`config.mk`:
```
export PLATFORM = asap7
export DESIGN_NAME = sa_stream_decoder_flat
export DESIGN_NICKNAME = d
export VERILOG_FILES = /design/src/rtl/sa_pkg.sv /design/src/rtl/sa_stream_decoder_if.sv /design/src/rtl/sa_frame_counter.sv /design/src/rtl/sa_stream_decoder.sv /design/src/flat_wrapper.sv
export SDC_FILE = /design/constraint.sdc
export NUM_CORES = 1
export LEC_CHECK = 0
export ABC_AREA = 1
export BUFFER_PORTS_ARGS = -buffer_cell BUFx3_ASAP7_75t_R
export CORE_ASPECT_RATIO = 0.75
export CORE_MARGIN = 2
export CORE_UTILIZATION = 63
export CORNER = TC
export CTS_BUF_LIST = BUFx8_ASAP7_75t_R BUFx16f_ASAP7_75t_R
export DETAILED_ROUTE_END_ITERATION = 8
export GPL_TIMING_DRIVEN = 0
export PLACE_DENSITY = 0.86
export SETUP_SLACK_MARGIN = 50.0
export SLEW_MARGIN = 20
export SYNTH_ARGS = -nofsm -noshare
export SYNTH_HDL_FRONTEND = slang
export SYNTH_SLANG_ARGS = --single-unit
```
`constraint.sdc`:
```
# times in ps, capacitances in fF
create_clock -name clk -period 880 [get_ports clk]
set_input_delay 132 -clock clk [delete_from_list [all_inputs] [get_ports clk]]
set_output_delay 132 -clock clk [all_outputs]
set_load 3 [all_outputs]
```
`src/rtl/sa_pkg.sv`:
```
// Shared types and helpers for the SA stream decoder.
package sa_pkg;

    localparam int SA_N = 7;

    typedef enum logic [1:0] {
        IDLE,
        RUN,
        HOLD
    } sa_state_t;

    // Smallest r with 2^r >= v.
    function automatic int clog2(input int unsigned v);
        int unsigned r;
        r = 0;
        while ((32'd1 << r) < v) begin
            r++;
        end
        return int'(r);
    endfunction

    // ones * 2^(n-m), saturated to 2^n - 1. ones <= 2^m, so the product
    // never exceeds 2^n and fits easily in 32 bits.
    function automatic logic [31:0] sa_scale(input logic [31:0] ones,
                                             input int unsigned m,
                                             input int unsigned n);
        logic [31:0] shifted;
        logic [31:0] limit;
        shifted = ones << (n - m);
        limit   = 32'd1 << n;
        if (shifted >= limit) begin
            return limit - 32'd1;
        end
        return shifted;
    endfunction

endpackage

```
`src/rtl/sa_stream_decoder_if.sv`:
```
// Bitstream input, frame control and result handshake of the decoder.
interface sa_stream_decoder_if #(
    parameter int N = sa_pkg::SA_N
);
    import sa_pkg::*;

    localparam int LW = clog2(N + 1);

    logic          start;
    logic [LW-1:0] len_log2;
    logic          bit_valid;
    logic          bit_in;
    logic [N-1:0]  dout;
    logic          dout_valid;
    logic          dout_ready;
    logic          busy;
    logic [N:0]    ones_cnt;
    logic          overrun;

    modport master (
        output start, len_log2, bit_valid, bit_in, dout_ready,
        input  dout, dout_valid, busy, ones_cnt, overrun
    );

    modport slave (
        input  start, len_log2, bit_valid, bit_in, dout_ready,
        output dout, dout_valid, busy, ones_cnt, overrun
    );

endinterface

```
`src/rtl/sa_frame_counter.sv`:
```
// Counts accepted bits and 1s of the current frame; flags the last bit.
module sa_frame_counter
    import sa_pkg::*;
#(
    parameter  int N  = SA_N,
    localparam int LW = clog2(N + 1)
) (
    input  logic          clk,
    input  logic          rst_n,
    input  logic          i_clr,
    input  logic          i_inc,
    input  logic          i_bit,
    input  logic [LW-1:0] i_m,
    output logic [N:0]    o_ones,
    output logic [N:0]    o_ones_next,
    output logic          o_last
);

    logic [N:0] r_seen;
    logic [N:0] r_ones;
    logic [N:0] w_seen_next;
    logic [N:0] w_ones_inc;
    logic [N:0] w_frame_len;

    assign w_seen_next = r_seen + (N+1)'(1);
    assign w_ones_inc  = r_ones + (N+1)'(i_bit);
    assign w_frame_len = (N+1)'(1) << i_m;

    assign o_ones      = r_ones;
    assign o_ones_next = i_inc ? w_ones_inc : r_ones;
    assign o_last      = i_inc && (w_seen_next == w_frame_len);

    // Seen/ones registers: clear wins over increment.
    always_ff @(posedge clk) begin
        if (!rst_n || i_clr) begin
            r_seen <= '0;
            r_ones <= '0;
        end else if (i_inc) begin
            r_seen <= w_seen_next;
            r_ones <= w_ones_inc;
        end
    end

endmodule

```
`src/rtl/sa_stream_decoder.sv`:
```
// Stochastic bitstream decoder: counts 1s over 2^m bits, rescales to N bits.
module sa_stream_decoder
    import sa_pkg::*;
#(
    parameter int N = SA_N
) (
    input  logic                clk,
    input  logic                rst_n,
    sa_stream_decoder_if.slave  bus
);

    localparam int LW = clog2(N + 1);

    sa_state_t     r_state;
    sa_state_t     w_state_next;
    logic [LW-1:0] r_m;
    logic [N-1:0]  r_dout;
    logic          r_dout_valid;
    logic          r_overrun;

    logic          w_clr;
    logic          w_inc;
    logic          w_last;
    logic [N:0]    w_ones;
    logic [N:0]    w_ones_next;
    logic [LW-1:0] w_m_clamped;
    logic [N-1:0]  w_dout_next;

    // start is honoured only outside HOLD and always beats a same-cycle bit.
    assign w_clr = bus.start && (r_state != HOLD);
    assign w_inc = (r_state == RUN) && !bus.start && bus.bit_valid;

    assign w_m_clamped = (bus.len_log2 > LW'(N)) ? LW'(N) : bus.len_log2;
    assign w_dout_next = N'(sa_scale(32'(w_ones_next), 32'(r_m), N));

    sa_frame_counter #(
        .N (N)
    ) u_counter (
        .clk         (clk),
        .rst_n       (rst_n),
        .i_clr       (w_clr),
        .i_inc       (w_inc),
        .i_bit       (bus.bit_in),
        .i_m         (r_m),
        .o_ones      (w_ones),
        .o_ones_next (w_ones_next),
        .o_last      (w_last)
    );

    // FSM state register.
    always_ff @(posedge clk) begin
        if (!rst_n) begin
            r_state <= IDLE;
        end else begin
            r_state <= w_state_next;
        end
    end

    // FSM next-state logic.
    always_comb begin
        w_state_next = r_state;
        unique case (r_state)
            IDLE: if (bus.start) w_state_next = RUN;
            RUN:  if (!bus.start && w_last) w_state_next = HOLD;
            HOLD: if (r_dout_valid && bus.dout_ready) w_state_next = IDLE;
            default: w_state_next = IDLE;
        endcase
    end

    // Frame length, result register, valid flag and sticky overrun.
    always_ff @(posedge clk) begin
        if (!rst_n) begin
            r_m          <= '0;
            r_dout       <= '0;
            r_dout_valid <= 1'b0;
            r_overrun    <= 1'b0;
        end else begin
            if (w_clr) begin
                r_m <= w_m_clamped;
            end
            if (w_last) begin
                r_dout       <= w_dout_next;
                r_dout_valid <= 1'b1;
            end else if ((r_state == HOLD) && bus.dout_ready) begin
                r_dout_valid <= 1'b0;
            end
            if (w_clr) begin
                r_overrun <= 1'b0;
            end else if ((r_state == HOLD) && bus.bit_valid) begin
                r_overrun <= 1'b1;
            end
        end
    end

    assign bus.dout       = r_dout;
    assign bus.dout_valid = r_dout_valid;
    assign bus.busy       = (r_state != IDLE);
    assign bus.ones_cnt   = w_ones;
    assign bus.overrun    = r_overrun;

endmodule

```
`src/flat_wrapper.sv`:
```
// flat-port wrapper written by rule: the top's interface ports become plain ports
module sa_stream_decoder_flat import sa_pkg::*;
#(
    parameter int N = SA_N
)
  (clk, rst_n, bus_start, bus_len_log2, bus_bit_valid, bus_bit_in, bus_dout_ready, bus_dout, bus_dout_valid, bus_busy, bus_ones_cnt, bus_overrun);
  sa_stream_decoder_if #(.N(N)) bus_i ();
  input  logic clk;
  input  logic rst_n;
  input wire logic [$bits(bus_i.start)-1:0] bus_start;
  input wire logic [$bits(bus_i.len_log2)-1:0] bus_len_log2;
  input wire logic [$bits(bus_i.bit_valid)-1:0] bus_bit_valid;
  input wire logic [$bits(bus_i.bit_in)-1:0] bus_bit_in;
  input wire logic [$bits(bus_i.dout_ready)-1:0] bus_dout_ready;
  output wire logic [$bits(bus_i.dout)-1:0] bus_dout;
  output wire logic [$bits(bus_i.dout_valid)-1:0] bus_dout_valid;
  output wire logic [$bits(bus_i.busy)-1:0] bus_busy;
  output wire logic [$bits(bus_i.ones_cnt)-1:0] bus_ones_cnt;
  output wire logic [$bits(bus_i.overrun)-1:0] bus_overrun;
  assign bus_i.start = bus_start;
  assign bus_i.len_log2 = bus_len_log2;
  assign bus_i.bit_valid = bus_bit_valid;
  assign bus_i.bit_in = bus_bit_in;
  assign bus_i.dout_ready = bus_dout_ready;
  assign bus_dout = bus_i.dout;
  assign bus_dout_valid = bus_i.dout_valid;
  assign bus_busy = bus_i.busy;
  assign bus_ones_cnt = bus_i.ones_cnt;
  assign bus_overrun = bus_i.overrun;
  sa_stream_decoder #(.N(N)) u_core (.clk(clk), .rst_n(rst_n), .bus(bus_i));
endmodule
```
Word-level counts from Yosys, hierarchy flattened

Cells that the tools add are included.

Bits in registers: 30
Output and inout port bits: 18
Logic and storage cells: 47

$add $sub $neg: 3
$lt $le $gt $ge: 1
Eq/ne operators: 7
Shifts and indexed selects: 2
Mux-type cells: 10
Bitwise gates (word level): 1
Reduce and logical (&&, ||, !) cells: 16

Operators with widths:

| cell                                                                     | count |
|---|---|
| 32-bit by 8-bit >= comparator with 1-bit output (second input constant)  | 1 |
| 8-bit by 32-bit << shifter with 32-bit output                            | 1 |
| 7-bit 2-to-1 mux                                                         | 2 |
| 8-bit by 1-bit adder with 8-bit output                                   | 1 |
| 8-bit by 1-bit adder with 8-bit output (second input constant)           | 1 |
| 8-bit == test                                                            | 1 |
| 1-bit logical AND                                                        | 8 |
| 8-bit 2-to-1 mux                                                         | 1 |
| 1-bit by 3-bit << shifter with 8-bit output (first input constant)       | 1 |
| 2-bit 2-to-1 mux                                                         | 3 |
| 2-bit inequality test (second input constant)                            | 3 |
| 2-bit one-hot mux with 3 select lines                                    | 1 |
| 2-bit nonzero test                                                       | 2 |
| 3-bit by 3-bit subtractor with 4-bit output (first input constant)       | 1 |
| 1-bit 2-to-1 mux                                                         | 3 |
| 3-bit AND reduction                                                      | 1 |
| 2-bit by 1-bit == test with 1-bit output (second input constant)         | 1 |
| 2-bit == test (second input constant)                                    | 1 |
| 1-bit logical NOT                                                        | 2 |
| 2-bit logical NOT                                                        | 1 |
| 2-bit by 1-bit inequality test with 1-bit output (second input constant) | 1 |
| 2-bit OR reduction                                                       | 1 |
| 1-bit logical OR                                                         | 1 |
| 1-bit NOT                                                                | 1 |

Logic depth before layout (Yosys ltp)

Gate-level depths: netlist of the first run.

Depth after elaboration: 8
Depth in mapped cells: 12
Depth with buffers taken out: 12

Hierarchy

Synthesis of the first run repeated with hierarchy kept, for this count alone.

Cells, all modules: 274
Area total of the unflattened synthesis: 32.295 sq um

Modules (own cells, without submodules):

| module            | instances | cells each | area an instance (sq um) |
|---|---|---|---|
| sa_frame_counter  | 1         | 148        | 17.831 |
| sa_stream_decoder | 1         | 126        | 14.463 |

Worst setup path after synthesis of the first run

Ideal clock, no wire load.

Path type: input -> register
Start point: in bus_bit_in
End point: reg u_core.r_dout[0], in the netlist u_core.bus.dout[0]
Library setup time: 21.5 ps
Arrival: 353.7 ps
Required time: 858.5 ps
Path slack: 504.8 ps
Stages: 11
Path through: INVx1 > NOR3x1 > NAND2x2 > XOR2x2 > NAND2x1 > AOI21x1 > NOR2x1 > NOR2x1 > NAND2x1 > AOI21x1 > AOI21x1

Longest elaborated chain between the ends: 6

Ends and longest elaborated chain:

| element                                           | line                    | RTL |
|---|---|---|
| start, declared                                   | flat_wrapper.sv:13      | `input wire logic [$bits(bus_i.bit_in)-1:0] bus_bit_in;` |
| 8-bit by 1-bit adder with 8-bit output (*)        | sa_frame_counter.sv:26  | `assign w_ones_inc = r_ones + (N+1)'(i_bit);` |
| 8-bit 2-to-1 mux (*)                              | --                      |  |
| 8-bit by 32-bit << shifter with 32-bit output (*) | sa_pkg.sv:29            | `shifted = ones << (n - m);` |
| 32-bit by 8-bit >= comparator with 1-bit output   | sa_pkg.sv:31            | `if (shifted >= limit) begin` |
| 1-bit 2-to-1 mux                                  | sa_pkg.sv:31            |  |
| 7-bit 2-to-1 mux (*)                              | sa_pkg.sv:34            | `return shifted;` |
| end signal, assigned                              | sa_stream_decoder.sv:82 | `r_dout <= w_dout_next;` |
| end, declared                                     | sa_stream_decoder.sv:17 | `logic [N-1:0] r_dout;` |

Mark *: on every way between the ends. The rest lies on a longest branch, timed or not.
A chain may end at the register's enable or synchronous reset.

Worst setup path in the final report of the first run

Start point: in bus_start
End point: reg u_core.r_dout[2], in the netlist u_core.bus.dout[2]

Longest elaborated chain between the ends: 8
Elaborated cells on any way between the ends: 9
Those cells by class: order compare (1); shift (1); mux (3); reduce/logical (4)

Ends and longest elaborated chain:

| element                                         | line                    | RTL |
|---|---|---|
| start, declared                                 | flat_wrapper.sv:10      | `input wire logic [$bits(bus_i.start)-1:0] bus_start;` |
| 1-bit logical NOT (*)                           | sa_stream_decoder.sv:31 | `assign w_inc = (r_state == RUN) && !bus.start && bus.bit_valid;` |
| 1-bit logical AND (*) (2 in series)             | sa_stream_decoder.sv:31 |  |
| 8-bit 2-to-1 mux                                | --                      |  |
| 8-bit by 32-bit << shifter with 32-bit output   | sa_pkg.sv:29            |  |
| 32-bit by 8-bit >= comparator with 1-bit output | sa_pkg.sv:31            |  |
| 1-bit 2-to-1 mux                                | sa_pkg.sv:31            |  |
| 7-bit 2-to-1 mux                                | sa_pkg.sv:34            |  |

Marks and branches as above.

==> impl_metrics.yaml, run 1 <==
timing:
  rsz0062_at_grt: "false"
  timing.setup.tns_ps: 0
  tightest_slew_ps: 78.1
  hold_viol: 0
  worst_clock_skew_ps: 1.81
  setup_ws_ps: 514
  slew_violations: 0
  layout_min_cycle_time_ps: 366
  fin_crit_sh_pct: 41.6
  slew_headroom_pct: 75.6
  max_clock_freq_ghz: 2.73
  setup_viol: 0
floorplan:
  dieWidth_um: 12.5
  rows: 23
  start_util_pct: 65.2
  core_um2: 52.3
  dieArea_um2: 130
  ioPinCount: 27
  die_h_um: 10.4
logic_synthesis:
  yosys_warnings: 1
  syn-cell-area_um2: 34.1
  synth_cell_types: 29
  synth_seq_cells: 30
  syn_avg_cell_area_um2: 0.120
  syn_inst: 285
  synth.net_count: 294
  synth_seq_area_share_pct: 25.6
final_layout:
  area_growth_pct: 13.7
  antenna_cells: 0
  layout-drive-gt1-share_pct: 28.8
  final_util_pct: 74.2
  final_common_cell: "INVx1"
  instances_no_fill: 365
  layout_common_cells: "41 x INVx1, 38 x NOR2x1, 32 x BUFx3"
  layout.nets: 327
worst_setup_path:
  required_ps: 920
  worst_setup_path_end_kind: "flip-flop"
  worst_ep_arrival_time_ps: 405
  crit_type: "input port to flip-flop"
  crit_fanout: 10
  worstRegToRegCells: 12
  reg2reg_slack_ps: 535
  start_kind: "input port"
routing:
  wl_per_cell_um: 1.59
  vias_per_cell: 6.34
  ant_nets: 0
  first_pass_iters: 2
  wirelength_um: 580
  drc_errors: 0
  initialDrtViolationCount: 18
  route.vias.total: 2313
grt:
  grt_pass1_vias: 2155
  gr-usage-all-layers_pct: 5.73
  grt_pass1_wl_um: 981
  overflow: 0
  grt_max_degree: 11
pwr:
  p_sw_w: 0.0000339
  p_per_area_nw_per_um2: 2770
  p_seq_share_pct: 40.8
  switching_share_pct: 31.6
  p_clk_share_pct: 33.3
  combPwrFrac_pct: 25.9
  p_leak_nw: 35.9
  p_int_w: 0.0000734
  ir_drop_mv: 1.30
clocking:
  htree_levels: 2
  cts-root-buf: "BUFx8"
  cts_buffers: 5
  clk_path_buf_depth: 2
  postCtsSetupBuffers: 0
  clkTransAtPathRegs_ps: 14
  clock-sinks: 30
  cts_tree: "done"
  clk_latency_ps: 47
  ctsResizeCount: 0
  cts_hold_buf: 0
placed_design:
  place.gp.congestion: 0.539
  numPortBuffers: 26
  dp_slack_ps: 465
  dp_hpwl_um: 476
  dp.cells: 357
min_path:
  hold_depth: 3
  min_path_type: "flip-flop to flip-flop"
job:
  maxCapViolCount: 0
run_status:
  status: "complete, no violations"
==> power groups by stage <==
stage,logic [W],clock network (W),registers [W]
detailed placement,0.0000279,0,0.0000450
floorplan,0.0000240,0,0.0000449
global placement,0.0000275,0,0.0000450
CTS,0.0000280,0.0000360,0.0000438
global route,0.0000292,0.0000373,0.0000438
finish,0.0000278,0.0000358,0.0000438
==> per-layer routing <==
layer,routed length (um),vias up,global-route usage (%),share of wire [%]
M5,9,0,1.19,1.6
M1,-,980,-,-
M3,253,99,10.1,44
M7,0,-,0,0
M6,0,0,0,0
M4,58,15,2.38,10
M2,259,1219,14.4,45
==> critical path, cell delays in order <==
cell	delay [ps]
BUFx3	16
INVx1	13
NAND2x1	16
NOR2x2	18
BUFx4f	30
AND3x2	41
OAI21x1	16
AOI21x1	16
NOR2x1	19
NOR2x1	15
NAND2x1	11
AOI21x1	40
AOI21x1	17
==> path summary, 6_finish.rpt <==
kind / start / to
worst min register to register: u_core.bus.dout[3] / u_core.bus.dout[3]
worst max-delay path: bus_start / u_core.bus.dout[2]
worst max register to register: u_core.r_state[1] / u_core.bus.dout[2]
worst min-delay path: u_core.bus.dout[3] / u_core.bus.dout[3]
==> registers in the layout, indices dropped and copies added, names as in the netlist <==
name	cells
u_core.bus.dout_valid	1
u_core.r_m	3
u_core.u_counter.r_seen	8
u_core.bus.overrun	1
u_core.u_counter.o_ones	8
u_core.r_state	2
u_core.bus.dout	7
==> layout make-up <==
type | count | area, um2
well taps | 46 | 1.34
flip-flops and latches | 30 | 8.75
plain buffers | 11 | 0.977
inverters | 43 | 1.94
clock inverters | 3 | 0.190
multi-input cells | 201 | 22.5
clock buffers | 5 | 0.875
fillers | 281 | 13.5
repair buffers | 26 | 2.27
==> kinds of logic after synthesis <==
logic type	Yosys count	synth area share [%]
buffers and inverters	54	8.55
xor gates and xnor gates	11	5.17
AOI/OAI and AO/OA	78	25.2
DFF	30	25.6
and+or+nand+nor	112	35.5
==> Yosys cell counts <==
| library cell | n | area share [%] |
|---|---|---|
| NAND2x2 | 3 | 1.3 |
| INVx2 | 1 | 0.17 |
| AND2x2 | 4 | 1.0 |
| NAND3x2 | 1 | 0.85 |
| XNOR2x2 | 2 | 0.94 |
| INVx1 | 41 | 5.3 |
| NOR3x2 | 1 | 0.85 |
| NAND2x1 | 25 | 6.4 |
| NOR2x1 | 38 | 9.7 |
| XOR2x2 | 9 | 4.2 |
| OR3x1 | 2 | 0.51 |
| BUFx3 | 6 | 1.5 |
| NAND3x1 | 10 | 4.7 |
| OR4x1 | 1 | 0.30 |
| OR2x2 | 3 | 0.77 |
| NOR3x1 | 10 | 4.7 |
| AND3x2 | 1 | 0.30 |
| BUFx2 | 3 | 0.64 |
| OA21x2 | 15 | 4.5 |
| OA211x2 | 2 | 0.68 |
| NOR2x2 | 4 | 1.7 |
| AND3x1 | 9 | 2.3 |
| AO21x1 | 10 | 2.6 |
| OAI21x1 | 20 | 6.8 |
| BUFx4f | 1 | 0.34 |
| INVx4 | 1 | 0.26 |
| AOI21x1 | 31 | 11 |
| BUFx5 | 1 | 0.34 |
| DFFHQNx1 | 30 | 26 |
==> per-stage QoR <==
step                      cell area (um2)  hold slack [ps]  total power [W]
final                                38.8             67.1         0.000107
after floorplan                      34.1             67.2        0.0000689
after global routing                 38.8             69.7         0.000110
after detailed placement             37.7             67.8        0.0000729
after CTS                            38.8             68.0         0.000108
after global placement               37.7             66.9        0.0000725
Note: power is estimated with default switching activity, not from simulation.
==> inputs of run 2 (changes only) <==
--- a/config.mk
+++ b/config.mk
@@ -9,12 +9,12 @@
 export BUFFER_PORTS_ARGS = -buffer_cell BUFx3_ASAP7_75t_R
 export CORE_ASPECT_RATIO = 0.75
 export CORE_MARGIN = 2
-export CORE_UTILIZATION = 63
+export CORE_UTILIZATION = 60
 export CORNER = TC
 export CTS_BUF_LIST = BUFx8_ASAP7_75t_R BUFx16f_ASAP7_75t_R
 export DETAILED_ROUTE_END_ITERATION = 8
 export GPL_TIMING_DRIVEN = 0
-export PLACE_DENSITY = 0.86
+export PLACE_DENSITY = 0.83
 export SETUP_SLACK_MARGIN = 50.0
 export SLEW_MARGIN = 20
 export SYNTH_ARGS = -nofsm -noshare
==> constraint.sdc (replaced) <==
# times in ps, capacitances in fF
create_clock -name clk -period 341 [get_ports clk]
set_input_delay 51.15 -clock clk [delete_from_list [all_inputs] [get_ports clk]]
set_output_delay 51.15 -clock clk [all_outputs]
set_load 3 [all_outputs]
==> impl_metrics.yaml, run 2 (same netlist as run 1, synthesis figures left out) <==
run_status:
  status: "complete, no violations"
worst_setup_path:
  crit_buf_inv: 2
  reg2reg_to: "u_core.bus.dout[3]"
  worstRegToRegCells: 13
  required_ps: 375
  crit_fanout: 7
  max_stage_delay_ps: 62
  path_cells: "BUFx3, NOR2x2, NAND2x2, NOR2x2, AOI21x1, OAI21x1, AOI21x1, NOR2x1, NOR2x1, NAND2x1, AOI21x1, BUFx6f, AOI21x1"
  critPathSlowestCell: "DFFHQNx1"
  crit_family: "simple AND/OR/NAND/NOR gates"
  worst_ep_arrival_time_ps: 361
  worstReg2RegStart: "u_core.r_state[0]"
  cpMostUsedCell: "AOI21x1"
  crit_type: "flip-flop to flip-flop"
  reg2reg_slack_ps: 15
  start_kind: "flip-flop"
  worst_setup_path_end_kind: "flip-flop"
floorplan:
  ioPinCount: 27
  rows: 23
  start_util_pct: 63.6
  dieArea_um2: 134
  core_um2: 53.7
  dieWidth_um: 12.7
  die_h_um: 10.5
timing:
  slew_violations: 0
  whs_ps: 27.3
  worst_clock_skew_ps: 2.22
  fin_crit_sh_pct: 95.7
  rsz0062_at_grt: "true"
  timing.setup.tns_ps: 0
  max_clock_freq_ghz: 3.06
  setup_viol: 0
  hold_viol: 0
  slew_headroom_pct: 81.2
  tightest_slew_ps: 60.1
  layout_min_cycle_time_ps: 326
routing:
  ant_nets: 0
  wirelength_um: 681
  vias_per_cell: 6.62
  first_pass_iters: 3
  wl_m3_um: 304
  drc_errors: 0
  wl_m4_um: 69
  wl_m2_um: 295
  wl_per_cell_um: 1.71
  route.vias.total: 2640
  initialDrtViolationCount: 29
placed_design:
  place.gp.congestion: 0.545
  placed_cell_area_um2: 37.8
  dp_hpwl_um: 475
  numPortBuffers: 26
  dp.cells: 357
clocking:
  htree_levels: 2
  cts-root-buf: "BUFx8"
  cts_tree: "done"
  clkTransAtPathRegs_ps: 15
  clk_latency_ps: 47
  clock-sinks: 30
  clk_path_buf_depth: 2
  cts_hold_buf: 0
  cts_buffers: 5
grt:
  m3_usage_pct: 10.8
  grt_pass1_wl_um: 1070
  top_usage_layer: "M2"
  globalRoutem2Util_pct: 15.1
  gr-usage-m4_pct: 2.18
  overflow: 0
  grt_pass1_vias: 2273
  grt_max_degree: 11
  gr-usage-all-layers_pct: 6.00
final_layout:
  layout.nets: 361
  final_common_cell: "BUFx3"
  regArea_um2: 8.76
  area_growth_pct: 26.9
  design_area_um2: 43.3
  instances_no_fill: 399
  multi_input_area_um2: 23.2
  antenna_cells: 0
  layout_common_cells: "59 x BUFx3, 39 x INVx1, 34 x NOR2x1"
  layout-drive-gt1-share_pct: 38.2
  final_util_pct: 80.7
  nFillCells: 237
min_path:
  hold_depth: 2
  min_from: "bus_len_log2[0]"
  hold_end: "u_core.r_m[0]"
  min_path_type: "input port to flip-flop"
pwr:
  p_leak_nw: 44.5
  ir_drop_mv: 4.15
  p_per_area_nw_per_um2: 7390
job:
  maxCapViolCount: 0
## run 2: cell count changes in the layout (fill, tap and decap cells not counted), sizes merged
cell   delta
INV       -2
BUF      +35
NAND3     +1
## run 2: where the power goes
| part | total, W | internal [W] | switching (W) |
|---|---|---|---|
| Sequential | 0.000113 | 0.000110 | 0.00000303 |
| Clock | 0.000121 | 0.0000801 | 0.0000405 |
| Combinational | 0.0000864 | 0.0000377 | 0.0000487 |
## run 2: metrics by stage
step                worst slack (ps)  total power [W]
floorplan                       21.3         0.000178
global placement                1.47         0.000187
detailed placement             0.101         0.000188
CTS                             11.9         0.000313
global route                 -0.0193         0.000328
finish                          14.5         0.000320
## run 2: area by class of cell
type                       count  area share (%)
timing repair buffer          59            12.2
tap                           46            3.10
clock inverter                 1           0.135
inverter                      43            4.55
sequential                    30            20.2
multi-input combinational    202            53.5
buffer                        11            3.13
clock buffer                   7            3.17
## run 2: worst reg2reg max path, stage by stage (launching register included)
cell and delay [ps]:
DFFHQNx1 62, BUFx3 28, NOR2x2 14, NAND2x2 17
NOR2x2 30, AOI21x1 27, OAI21x1 25, AOI21x1 14
NOR2x1 18, NOR2x1 14, NAND2x1 16, AOI21x1 13
BUFx6f 23, AOI21x1 14
## run 2: how the worst max path moves through the flow
| stage | slack (ps) | to | start | cells past startpoint |
|---|---|---|---|---|
| floorplan | 21 | u_core.bus.dout[0] | u_core.r_state[0] | 12 |
| CTS | 12 | u_core.bus.dout[6] | u_core.r_state[0] | 13 |
| finish | 15 | u_core.bus.dout[3] | u_core.r_state[0] | 13 |
| global placement | 1 | u_core.bus.dout[6] | u_core.r_state[1] | 11 |
| detailed placement | 0.1 | u_core.bus.dout[6] | u_core.r_state[1] | 11 |
| global route | -0.02 | u_core.bus.dout[0] | u_core.r_state[0] | 13 |
## run 2: layer usage
metal,part of all wire [%],vias up
M5,1.8,0
M3,45,136
M2,43,1437
M4,10,18
M1,-,1049
M7,0,-
M6,0,0
## run 2: what timing repair did
item | 4_1_cts | 5_1_grt
setup endpoints to repair | 12 | 12
gates resized for setup | 14 | 8
setup buffers | 16 | 17
gates cloned | 1 | 0
pin swaps | 15 | 27
==> inputs of run 3 (changes only) <==
--- a/config.mk
+++ b/config.mk
@@ -9,12 +9,12 @@
 export BUFFER_PORTS_ARGS = -buffer_cell BUFx3_ASAP7_75t_R
 export CORE_ASPECT_RATIO = 0.75
 export CORE_MARGIN = 2
-export CORE_UTILIZATION = 60
+export CORE_UTILIZATION = 55
 export CORNER = TC
 export CTS_BUF_LIST = BUFx8_ASAP7_75t_R BUFx16f_ASAP7_75t_R
 export DETAILED_ROUTE_END_ITERATION = 8
 export GPL_TIMING_DRIVEN = 0
-export PLACE_DENSITY = 0.83
+export PLACE_DENSITY = 0.77
 export SETUP_SLACK_MARGIN = 50.0
 export SLEW_MARGIN = 20
 export SYNTH_ARGS = -nofsm -noshare
==> impl_metrics.yaml, run 3 (same netlist as run 1, synthesis figures left out) <==
clocking:
  cts_tree: "done"
  cts_buffers: 5
  clock-sinks: 30
  clk_path_buf_depth: 2
  clkTransAtPathRegs_ps: 14
  cts_hold_buf: 0
  htree_levels: 2
  cts-root-buf: "BUFx8"
  clk_latency_ps: 47
grt:
  grt_max_degree: 11
  grt_pass1_wl_um: 1060
  grt_pass1_vias: 2211
  overflow: 0
  gr-usage-all-layers_pct: 5.74
pwr:
  p_seq_share_pct: 37.5
  p_int_w: 0.000208
  p_sw_w: 0.0000928
  ir_drop_mv: 2.65
  p_per_area_nw_per_um2: 6980
  finalPower_w: 0.000301
  combPwrFrac_pct: 28.5
  p_leak_nw: 43.9
  switching_share_pct: 30.8
  p_clk_share_pct: 34.0
timing:
  tightest_slew_ps: 60.9
  rsz0062_at_grt: "true"
  layout_min_cycle_time_ps: 330
  slew_headroom_pct: 81.0
  worst_clock_skew_ps: 2.38
  hold_viol: 0
  fin_crit_sh_pct: 96.8
  slew_violations: 0
  max_clock_freq_ghz: 3.03
  whs_ps: 27.5
  setup_ws_ps: 10.8
  setup_viol: 0
worst_setup_path:
  crit_fanout: 7
  worst_ep_arrival_time_ps: 365
  path_cells: "BUFx6f, NAND2x2, NOR2x2, NAND2x2, XOR2x2, NAND2x1, NAND2x1, AOI21x1, NOR2x1, NAND2x1, AOI21x1, BUFx6f, AOI21x1"
  critPathSlowestCell: "DFFHQNx2"
  worst_setup_path_end_kind: "flip-flop"
  start_kind: "flip-flop"
  max_stage_delay_ps: 69
  required_ps: 376
  crit_type: "flip-flop to flip-flop"
final_layout:
  design_area_um2: 43.1
  final_common_cell: "BUFx3"
  layout-drive-gt1-share_pct: 38.3
  area_growth_pct: 26.3
  final_util_pct: 73.8
  layout_common_cells: "50 x BUFx3, 38 x INVx1, 34 x NOR2x1"
  layout.nets: 353
  antenna_cells: 0
floorplan:
  core_um2: 58.4
  rows: 24
  dieArea_um2: 142
  ioPinCount: 27
  dieWidth_um: 13.1
  start_util_pct: 58.4
  die_h_um: 10.8
routing:
  first_pass_iters: 2
  drc_errors: 0
  wirelength_um: 649
  top_layer: "M5"
  wl_m4_um: 64
  ant_nets: 0
  wl_m2_um: 290
  wl_m3_um: 282
  wl_per_cell_um: 1.65
  route.vias.total: 2498
  initialDrtViolationCount: 73
  vias_per_cell: 6.36
min_path:
  min_path_type: "input port to flip-flop"
placed_design:
  numPortBuffers: 26
  place.gp.congestion: 0.537
  dp_slack_ps: -1.92
  placed_cell_area_um2: 37.8
  dp_hpwl_um: 465
run_status:
  status: "complete, no violations"
job:
  maxCapViolCount: 0
==> run 3: cell types whose count changed in the layout (fill, tap and decap cells not counted), sizes merged <==
cell / delta
INV: +1
BUF: -9
==> run 3: stage by stage <==
step	setup TNS, ps	std cells
finish	0	393
global route	0	393
CTS	0	390
global placement	0	359
detailed placement	-11.1	359
floorplan	0	285
==> run 3: metal layers <==
metal,track usage [%],vias up
M7,0,-
M6,0,0
M5,0.685,0
M4,2.69,14
M3,9.88,104
M2,14.7,1349
M1,-,1031
==> run 3: area by class of cell <==
| cell class | instances | area (um2) |
|---|---|---|
| Tap cell | 48 | 1.40 |
| Sequential cell | 30 | 8.76 |
| Inverter | 43 | 1.98 |
| Clock inverter | 2 | 0.146 |
| Buffer | 11 | 1.33 |
| Multi-Input combinational cell | 202 | 23.7 |
| Timing Repair Buffer | 51 | 4.69 |
| Fill cell | 297 | 15.3 |
| Clock buffer | 6 | 1.05 |
==> run 3: final timing paths <==
check                          start                  to  slack, ps  cells past startpoint
hold / removal       bus_len_log2[1]       u_core.r_m[1]         28                      2
setup / recovery   u_core.r_state[1]  u_core.bus.dout[2]         11                     13
setup reg to reg   u_core.r_state[1]  u_core.bus.dout[2]         11                     13
hold reg to reg   u_core.bus.dout[3]  u_core.bus.dout[3]         67                      3
==> run 3: critical path, delay by kind of cell, from the launching register on <==
kind | cells | cell delay, ps
DFF | 1 | 69
xor gates and xnor gates | 1 | 37
AOI/OAI and AO/OA | 3 | 42
and+or+nand+nor | 7 | 118
buffers and inverters | 2 | 48
==> run 3: power groups by stage <==
| stage | sequential [W] | combinational (W) | clock [W] |
|---|---|---|---|
| floorplan | 0.000116 | 0.0000620 | 0 |
| global placement | 0.000116 | 0.0000714 | 0 |
| detailed placement | 0.000116 | 0.0000718 | 0 |
| CTS | 0.000113 | 0.0000825 | 0.000103 |
| global route | 0.000113 | 0.0000898 | 0.000107 |
| finish | 0.000113 | 0.0000857 | 0.000102 |
==> run 3: repair_timing <==
action	CTS	global route
gates resized for setup	20	8
pin swaps	24	15
endpoints found under the setup margin	12	12
setup buffers	22	3
endpoints found under the hold margin	0	0
gates cloned	1	0
